--- src/rtl/turbo_encoder_core_pkg.sv ---
// Shared definitions for the runtime-configurable LTE turbo encoder:
// FSM encoding, block-size limits and constituent generator taps.
package turbo_pkg;

   localparam int K_MAX_DEF = 6144;
   localparam int K_MIN_DEF = 40;

   // Tap masks over the constituent state {s2, s1, s0}
   localparam logic [2:0] G0_TAPS = 3'b110;
   localparam logic [2:0] G1_TAPS = 3'b101;

   typedef enum logic [2:0] {
      IDLE   = 3'd0,
      ENCODE = 3'd1,
      TERM   = 3'd2,
      TAIL   = 3'd3
   } enc_state_t;

endpackage

--- src/rtl/turbo_encoder_core_if.sv ---
// Handshake bundle between the interleaver front-end, the encoder core
// and the rate-matching stage.
interface turbo_encoder_core_if #(
   parameter int KW = 13
);
   logic          start;
   logic [KW-1:0] blk_k;
   logic          in_valid;
   logic          sys_bit;
   logic          int_bit;
   logic          in_ready;
   logic          out_valid;
   logic          out_ready;
   logic          d0;
   logic          d1;
   logic          d2;
   logic          out_last;

   modport master (
      output start, blk_k, in_valid, sys_bit, int_bit, out_ready,
      input  in_ready, out_valid, d0, d1, d2, out_last
   );

   modport slave (
      input  start, blk_k, in_valid, sys_bit, int_bit, out_ready,
      output in_ready, out_valid, d0, d1, d2, out_last
   );
endinterface

--- src/rtl/turbo_encoder_core_rsc.sv ---
// Recursive systematic convolutional constituent (g0 = 1+D^2+D^3,
// g1 = 1+D+D^3) with trellis-termination mode.
module rsc_encoder
   import turbo_pkg::*;
(
   input  logic       clock,
   input  logic       reset,
   input  logic       u,
   input  logic       en,
   input  logic       term,
   input  logic       clr,
   output logic       x,
   output logic       z,
   output logic [2:0] s
);

   logic fb;
   logic a;

   // During termination the input equals the feedback, forcing a = 0
   always_comb begin
      fb = ^(s & G0_TAPS);
      x  = term ? fb : u;
      a  = x ^ fb;
      z  = a ^ (^(s & G1_TAPS));
   end

   always_ff @(posedge clock or negedge reset) begin
      if (!reset) begin
         s <= '0;
      end else if (clr) begin
         s <= '0;
      end else if (en) begin
         s <= {s[1:0], a};
      end
   end

endmodule

--- src/rtl/turbo_encoder_core.sv ---
// Turbo encoder core: two RSC constituents, 3-step termination and a
// four-triple tail, with valid/ready flow control on both sides.
module turbo_encoder_core
   import turbo_pkg::*;
#(
   parameter int K_MAX = K_MAX_DEF,
   parameter int K_MIN = K_MIN_DEF,
   parameter int KW    = $clog2(K_MAX + 1)
) (
   input  logic                 clock,
   input  logic                 reset,
   turbo_encoder_core_if.slave  bus,
   output logic                 busy,
   output logic                 cfg_err,
   output logic [2:0]           state
);

   enc_state_t    cur_st;
   enc_state_t    nxt_st;
   logic [KW-1:0] k_reg;
   logic [KW-1:0] count;
   logic [1:0]    term_cnt;
   logic [2:0]    tail_cnt;
   logic [2:0]    tx1, tz1, tx2, tz2;
   logic          d0_q, d1_q, d2_q, valid_q, last_q;
   logic          k_ok, start_ok, in_ready, in_fire, tail_load, last_fire;
   logic          rsc_en, rsc_term;
   logic          x1, z1, x2, z2;
   logic [2:0]    s1, s2;
   logic [5:0]    rsc_state_unused;

   assign rsc_state_unused = {s1, s2};

   rsc_encoder u_rsc1 (
      .clock(clock), .reset(reset), .u(bus.sys_bit), .en(rsc_en),
      .term(rsc_term), .clr(start_ok), .x(x1), .z(z1), .s(s1)
   );

   rsc_encoder u_rsc2 (
      .clock(clock), .reset(reset), .u(bus.int_bit), .en(rsc_en),
      .term(rsc_term), .clr(start_ok), .x(x2), .z(z2), .s(s2)
   );

   always_ff @(posedge clock or negedge reset) begin
      if (!reset) begin
         cur_st <= IDLE;
      end else begin
         cur_st <= nxt_st;
      end
   end

   // Next state plus handshake and constituent control strobes
   always_comb begin
      nxt_st    = cur_st;
      k_ok      = (bus.blk_k >= KW'(K_MIN)) && (bus.blk_k <= KW'(K_MAX));
      start_ok  = (cur_st == IDLE) && bus.start && k_ok;
      in_ready  = (cur_st == ENCODE) && (!valid_q || bus.out_ready);
      in_fire   = in_ready && bus.in_valid;
      rsc_term  = (cur_st == TERM);
      rsc_en    = in_fire || rsc_term;
      tail_load = (cur_st == TAIL) && (tail_cnt < 3'd4) && (!valid_q || bus.out_ready);
      last_fire = (cur_st == TAIL) && valid_q && last_q && bus.out_ready;
      case (cur_st)
         IDLE:    if (start_ok) nxt_st = ENCODE;
         ENCODE:  if (in_fire && (count == k_reg - 1'b1)) nxt_st = TERM;
         TERM:    if (term_cnt == 2'd2) nxt_st = TAIL;
         TAIL:    if (last_fire) nxt_st = IDLE;
         default: nxt_st = IDLE;
      endcase
   end

   // Block bookkeeping, tail capture and the output holding register
   always_ff @(posedge clock or negedge reset) begin
      if (!reset) begin
         k_reg    <= '0;
         count    <= '0;
         term_cnt <= '0;
         tail_cnt <= '0;
         tx1      <= '0;
         tz1      <= '0;
         tx2      <= '0;
         tz2      <= '0;
         d0_q     <= 1'b0;
         d1_q     <= 1'b0;
         d2_q     <= 1'b0;
         valid_q  <= 1'b0;
         last_q   <= 1'b0;
         cfg_err  <= 1'b0;
      end else begin
         cfg_err <= (cur_st == IDLE) && bus.start && !k_ok;
         if (start_ok) begin
            k_reg    <= bus.blk_k;
            count    <= '0;
            term_cnt <= '0;
            tail_cnt <= '0;
         end
         if (in_fire) begin
            count <= count + 1'b1;
         end
         if (rsc_term) begin
            tx1[term_cnt] <= x1;
            tz1[term_cnt] <= z1;
            tx2[term_cnt] <= x2;
            tz2[term_cnt] <= z2;
            term_cnt      <= term_cnt + 2'd1;
         end
         if (in_fire) begin
            d0_q    <= bus.sys_bit;
            d1_q    <= z1;
            d2_q    <= z2;
            valid_q <= 1'b1;
            last_q  <= 1'b0;
         end else if (tail_load) begin
            case (tail_cnt[1:0])
               2'd0:    {d0_q, d1_q, d2_q} <= {tx1[0], tz1[0], tx1[1]};
               2'd1:    {d0_q, d1_q, d2_q} <= {tz1[1], tx1[2], tz1[2]};
               2'd2:    {d0_q, d1_q, d2_q} <= {tx2[0], tz2[0], tx2[1]};
               default: {d0_q, d1_q, d2_q} <= {tz2[1], tx2[2], tz2[2]};
            endcase
            valid_q  <= 1'b1;
            last_q   <= (tail_cnt == 3'd3);
            tail_cnt <= tail_cnt + 3'd1;
         end else if (bus.out_ready) begin
            valid_q <= 1'b0;
            last_q  <= 1'b0;
         end
      end
   end

   assign bus.in_ready  = in_ready;
   assign bus.out_valid = valid_q;
   assign bus.d0        = d0_q;
   assign bus.d1        = d1_q;
   assign bus.d2        = d2_q;
   assign bus.out_last  = last_q;
   assign busy          = (cur_st != IDLE);
   assign state         = cur_st;

endmodule

--- src/flat_wrapper.sv ---
// flat-port wrapper written by rule: the top's interface ports become plain ports
module turbo_encoder_core_flat import turbo_pkg::*;
#(
   parameter int K_MAX = K_MAX_DEF,
   parameter int K_MIN = K_MIN_DEF,
   parameter int KW    = $clog2(K_MAX + 1)
)
  (clock, reset, busy, cfg_err, state, bus_start, bus_blk_k, bus_in_valid, bus_sys_bit, bus_int_bit, bus_out_ready, bus_in_ready, bus_out_valid, bus_d0, bus_d1, bus_d2, bus_out_last);
  turbo_encoder_core_if #(.KW(KW)) bus_i ();
  input  logic clock;
  input  logic reset;
  output logic busy;
  output logic cfg_err;
  output logic [2:0] state;
  input wire logic [$bits(bus_i.start)-1:0] bus_start;
  input wire logic [$bits(bus_i.blk_k)-1:0] bus_blk_k;
  input wire logic [$bits(bus_i.in_valid)-1:0] bus_in_valid;
  input wire logic [$bits(bus_i.sys_bit)-1:0] bus_sys_bit;
  input wire logic [$bits(bus_i.int_bit)-1:0] bus_int_bit;
  input wire logic [$bits(bus_i.out_ready)-1:0] bus_out_ready;
  output wire logic [$bits(bus_i.in_ready)-1:0] bus_in_ready;
  output wire logic [$bits(bus_i.out_valid)-1:0] bus_out_valid;
  output wire logic [$bits(bus_i.d0)-1:0] bus_d0;
  output wire logic [$bits(bus_i.d1)-1:0] bus_d1;
  output wire logic [$bits(bus_i.d2)-1:0] bus_d2;
  output wire logic [$bits(bus_i.out_last)-1:0] bus_out_last;
  assign bus_i.start = bus_start;
  assign bus_i.blk_k = bus_blk_k;
  assign bus_i.in_valid = bus_in_valid;
  assign bus_i.sys_bit = bus_sys_bit;
  assign bus_i.int_bit = bus_int_bit;
  assign bus_i.out_ready = bus_out_ready;
  assign bus_in_ready = bus_i.in_ready;
  assign bus_out_valid = bus_i.out_valid;
  assign bus_d0 = bus_i.d0;
  assign bus_d1 = bus_i.d1;
  assign bus_d2 = bus_i.d2;
  assign bus_out_last = bus_i.out_last;
  turbo_encoder_core #(.K_MAX(K_MAX), .K_MIN(K_MIN), .KW(KW)) u_core (.clock(clock), .reset(reset), .bus(bus_i), .busy(busy), .cfg_err(cfg_err), .state(state));
endmodule
--- config.mk ---
export PLATFORM = ihp-sg13g2
export DESIGN_NAME = turbo_encoder_core_flat
export DESIGN_NICKNAME = d
export VERILOG_FILES = /design/src/rtl/turbo_encoder_core_pkg.sv /design/src/rtl/turbo_encoder_core_if.sv /design/src/rtl/turbo_encoder_core_rsc.sv /design/src/rtl/turbo_encoder_core.sv /design/src/flat_wrapper.sv
export SDC_FILE = /design/constraint.sdc
export NUM_CORES = 1
export LEC_CHECK = 0
export BUFFER_PORTS_ARGS = -buffer_cell sg13g2_buf_4
export CAP_MARGIN = 5
export CELL_PAD_IN_SITES_DETAIL_PLACEMENT = 1
export CELL_PAD_IN_SITES_GLOBAL_PLACEMENT = 1
export CORE_UTILIZATION = 52
export CTS_CLUSTER_SIZE = 8
export DETAILED_ROUTE_END_ITERATION = 16
export MAX_ROUTING_LAYER = Metal4
export PLACE_DENSITY = 0.9
export SKIP_LAST_GASP = 1
export SYNTH_ARGS = -nofsm -noshare
export SYNTH_HDL_FRONTEND = slang
export SYNTH_HIERARCHICAL = 1
export SYNTH_SLANG_ARGS = --single-unit
--- constraint.sdc ---
create_clock -name clock -period 2.4 [get_ports clock]
set_input_delay 0.48 -clock clock [delete_from_list [all_inputs] [get_ports clock]]
set_output_delay 0.48 -clock clock [all_outputs]
set_load 0.01 [all_outputs]
[Word-level counts from Yosys, hierarchy flattened]
Cells that the tools add are included.
Word-level totals
  bits in registers: 58
  latch bits: 0
  memory bits (writable): 0
  bits in read-only memories: 0
  input port bits: 20
  output and inout port bits: 11
  logic and storage cells: 110
  memories: 0
Operators by class
  add/sub/neg operators: 4
  multipliers: 0
  div/mod/pow operators: 0
  magnitude comparators: 5
  equality and inequality tests: 12
  shift-type cells: 0
  muxes and demuxes: 38
  bitwise gates (word level): 4
  reduce and logical (&&, ||, !) cells: 30
Operator list (count)
  $mux W3: 11
  $mux W13: 2
  $mux W1: 14
  $add A13 B1 Y13 const B: 1
  $eq A13 B13 Y1: 1
  $ge A13 B6 Y1 const B: 1
  $le A13 B13 Y1 const B: 1
  $logic_and A1 B1 Y1: 13
  $sub A13 B1 Y13 const B: 1
  $bwmux W3: 4
  $pmux W3 S4: 1
  $reduce_xor A3 Y1: 4
  $eq A3 B2 Y1 const B: 3
  $pmux W1 S3: 3
  $reduce_bool A2 Y1: 4
  $ne A2 B1 Y1 const B: 3
  $reduce_bool A3 Y1: 2
  $eq A2 B2 Y1 const B: 2
  $mux W2: 2
  $reduce_and A4 Y1: 1
  $xor A1 B1 Y1: 4
  $add A3 B1 Y3 const B: 1
  $eq A3 B1 Y1 const B: 1
  $logic_not A3 Y1: 1
  other kinds (10): 12

[Longest topological paths before layout]
  depth in word-level cells: 7
  mapped depth: 10
  depth with buffers taken out: 8

[Modules after synthesis]
The synthesis kept the hierarchy.
Modules (own cells, without submodules)
  turbo_encoder_core: times used 1, cells an instance 279, area each 5029.4 µm², seq. area each 2498.4 µm²
  rsc_encoder at u_core.u_rsc2: times used 1, cells an instance 24, area each 341.1 µm², seq. area each 147.0 µm²
  rsc_encoder at u_core.u_rsc1: times used 1, cells an instance 23, area each 337.5 µm², seq. area each 147.0 µm²

[Worst setup path after synthesis]
OpenSTA, ideal clock, no wires.
  path kind: input-to-reg
  start point: input port bus_blk_k[9]
  end point: register u_core.u_rsc1.s[0]
  arrival time: 1437 ps
  data required time: 2279 ps
  slack: 843 ps
  stages: 10
  cells stage by stage: nor4_2 > and4_1 > a21o_1 > or2_1 > buf_4 > inv_8 > buf_4 > nor2b_1 > nand4_1 > nand3_1
Between the ends
  longest elaborated chain between the ends: 4
  elaborated cells between the ends (all ways): 6
  classes of those cells: order compare: 2; mux: 1; reduce/logical: 3
Ends and longest elaborated chain
  from (decl): RTL line flat_wrapper.sv:16  | input wire logic [$bits(bus_i.blk_k)-1:0] bus_blk_k;
  $ge A13 B6 Y1 or $le A13 B13 Y1 (tied branches): RTL line turbo_encoder_core.sv:55  | k_ok = (bus.blk_k >= KW'(K_MIN)) && (bus.blk_k <= KW'(K_MAX));
  $logic_and A1 B1 Y1 *: RTL line turbo_encoder_core.sv:55
  $logic_and A1 B1 Y1 *: RTL line turbo_encoder_core.sv:56  | start_ok = (cur_st == IDLE) && bus.start && k_ok;
  named net u_core.start_ok: RTL line turbo_encoder_core.sv:26  | logic k_ok, start_ok, in_ready, in_fire, tail_load, last_fire;
  $mux W3 or $reduce_bool A2 Y1 (tied branches)
  to (signal assigned): RTL line turbo_encoder_core_rsc.sv:34  | s <= {s[1:0], a};
  to (decl): RTL line turbo_encoder_core_rsc.sv:14  | output logic [2:0] s
The timed path passes the listed nets; every way through them passes the cells marked *.
A chain may end at the register's enable or synchronous reset.

[Worst setup path after layout]
  start point: input port bus_blk_k[2]
  end point: register u_core.k_reg[3]
Between the ends
  longest elaborated chain between the ends: 3
  elaborated cells between the ends (all ways): 4
  classes of those cells: order compare: 2; reduce/logical: 2
Ends and longest elaborated chain
  $ge A13 B6 Y1 or $le A13 B13 Y1 (tied branches): RTL line turbo_encoder_core.sv:55
  $logic_and A1 B1 Y1 *: RTL line turbo_encoder_core.sv:55
  $logic_and A1 B1 Y1 *: RTL line turbo_encoder_core.sv:56
  to (signal assigned): RTL line turbo_encoder_core.sv:92  | k_reg <= bus.blk_k;
  to (decl): RTL line turbo_encoder_core.sv:20  | logic [KW-1:0] k_reg;
Mark *: on every way between the ends. The rest lies on a longest branch, timed or not.

==> metrics.md <==
| Metric | Value |
|---|---|
| Setup slack after placement | 437 ps |
| CP max FO | 8 |
| Initial DRC count | 207 |
| Outcome | complete, but fails checks |
| Initial antenna violation count | 0 |
| Number of H-tree levels | 4 |
| Worst slew pin tran | 345 ps |
| Post-Synthesis Cell Area | between 0.005 and 0.006 mm2 |
| Failing checks | max-fanout violations |
| Initial core utilization | 53.7% |
| Number of post-CTS setup repair buffers | 0 |
| CTS Buf Count | 17 |
| DRC violations left | 0 |
| Worst Path Required | between 2000 and 3000 ps |
| Worst skew pair latency | 320 ps |
| CTS root buf | buf_4 |
| Final core occ | 62.0% |
| Area Overhead vs Synth | 15.4% |
| N_diodes | 0 |
| Slew headroom | 86.2% |
| Gr ovfl total | 0 |
| Wire length of the first global-routing pass | around 19000 um |
| Max-slew violation count | 0 |
| Syn Inst Count | 326 |
| Pins over their fanout limit | 1 |
| Syn_nets | 346 |
| Tap Count | 0 |
| Pre-antenna DRT Iters | 4 |
| Setup slack after layout | around 740 ps |
| CTS Sinks | 57 |
| Avg Cell Area, Syn | ~18 um2 |
| Fin crit period | 1660 ps |
| Commonest non-fill, non-tap cells in the layout | 57 x dfrbpq_1, 32 x o21ai_1, 30 x buf_4, 28 x nand2_1, 28 x mux2_1 |
| Synth warnings | 6 |
| Critical path capture point type | flop |
| Ratio of cells with drive above 1 in the final layout | between 10% and 20% |
| Post-DR vias/cell | 6.80 |
| Most common cell after layout, fill and taps aside | dfrbpq_1 |
| Endpoints failing hold | 0 |
| Setup crit start kind | input port |
| Routability Congestion | 0.592 |
| Buffers on Ports | 29 |
| VDD IR-drop max | between 0.005 and 0.006 V |
| CTS resizes | 0 |
| Unrepaired setup endpoints after global routing | false |
| Final WL | 11900 um |
| Nets | 402 |
| Worst hold path class | reg2reg |
| Post-route ant nets | 0 |
| GR Util All Layers | between 10% and 20% |
| Num rows | 27 |
| CTS tree | done |
| Post-DP Area | 0.00616 mm2 |
| Largest net degree at the start of global routing | 17 |
| Crit Path Category | in2reg |
| Clock Skew | around 4 ps |
| Fmax | roughly 600 MHz |
| Die Y | 140 um |
| Setup TNS | 0 ps |
| Max-cap check violation count | 0 |
| Max clock buf depth | 2 |
| Chip width | 140 um |
| Worst-path clk slew | 30 ps |
| CP arrival | 1860 ps |
| # setup viols final | 0 |
| Wire length per cell | 30.7 um |
| Seq cells post-synth | 57 |
| Hpwl dp | a little over 8000 um |
| Pwr Density | 518 mW/mm2 |
| Vias | between 2000 and 3000 |
| Design Power | 0.00341 W |
| DIE AREA | 0.0195 mm2 |
| Vias in the first global route | 2749 |
| Seq/Total Area, Yosys | 48.9% |
| Synth cell types | 30 |
| Hold_buf cts | 0 |
| Ports | 31 |
| Final Instance Area | about 0.0066 mm2 |
| Final worst-path cycle share | 69.2% |
| Lkg Pwr | 252 nW |
| Core Area | 0.0106 mm2 |
| Most used DFF post-synth | dfrbpq_1 |
[cell usage after synthesis, types with 3 or more instances]
cell / n / area share [%]
xor2_1: 5 / 1.3
inv_1: 16 / 1.5
mux2_1: 28 / 8.9
nand3_1: 19 / 3.0
nand2_1: 28 / 3.6
nor2_1: 25 / 3.2
and2_1: 6 / 0.95
buf_4: 4 / 1.0
o21ai_1: 32 / 5.1
buf_1: 9 / 1.1
a21o_1: 6 / 1.3
and4_1: 3 / 0.76
mux4_1: 3 / 2.0
nand4_1: 9 / 1.7
nand2b_1: 8 / 1.3
nand3b_1: 7 / 1.6
a21oi_1: 14 / 2.2
nor2b_1: 7 / 1.1
xnor2_1: 15 / 3.8
nor3_1: 7 / 1.1
nor4_2: 5 / 1.9
dfrbpq_1: 57 / 49
[per-layer routing]
layer	part of all wire, %	routed length, um	GRT usage, %
Metal4	3.3	390	0.144
Metal5	0	0	-
Metal2	55	6560	24.1
Metal3	42	4940	12.4
[worst paths after layout]
check,endpoint,startpoint,depth (start not counted),slack (ps)
max in group asynchronous,u_core/count[3]$_DFFE_PN0P_,reset,3,1520
hold reg to reg,u_core/u_rsc2/s[2]$_DFFE_PN0P_,u_core/u_rsc2/s[2]$_DFFE_PN0P_,2,320
min in group asynchronous,u_core/u_rsc2/s[0]$_DFFE_PN0P_,reset,2,530
setup reg to reg,u_core/bus.d1$_DFFE_PN0P_,u_core/state[1]$_DFFE_PN0P_,8,840
setup / recovery,u_core/k_reg[3]$_DFFE_PN0P_,bus_blk_k[2],9,740
hold / removal,u_core/u_rsc2/s[2]$_DFFE_PN0P_,u_core/u_rsc2/s[2]$_DFFE_PN0P_,2,320
[area by class of cell]
cell class              count  area, um2
multi-input cells         238       2680
clock inverters             7       38.1
clock buffers              17        392
flip-flops and latches     57       2790
fillers                   670       4040
inverters                  17        105
tie cells                   1       7.26
repair buffers             50        573
[per-stage QoR]
step,std cells,hold slack [ps]
global route,387,315
floorplan,326,287
CTS,387,320
finish,387,325
detailed placement,363,312
global placement,363,306
[power breakdown]
| group | internal [W] | total (W) | switching (W) |
|---|---|---|---|
| clock network | 0.000509 | 0.000795 | 0.000286 |
| logic | 0.000414 | 0.000821 | 0.000406 |
| registers | 0.00162 | 0.00180 | 0.000179 |
| total | 0.00254 | 0.00341 | 0.000871 |
[kinds of logic after synthesis]
family / Yosys count / synth area share (%)
AND/OR/NAND/NOR: 133 / 21.9
XOR/XNOR: 20 / 5.09
flip-flops: 57 / 48.9
other: 1 / 0.127
multiplexers: 31 / 10.9
AO/OA/AOI/OAI: 54 / 9.03
buffers and inverters: 30 / 4.01
[critical path: stages]
cell and delay [ps]:
buf_4 60, nor4_1 190, nand4_1 150, a21o_1 140, or2_1 220, inv_8 60, buf_1 160, buf_1 200
mux2_1 200
Note: power is estimated with default switching activity, not from simulation.
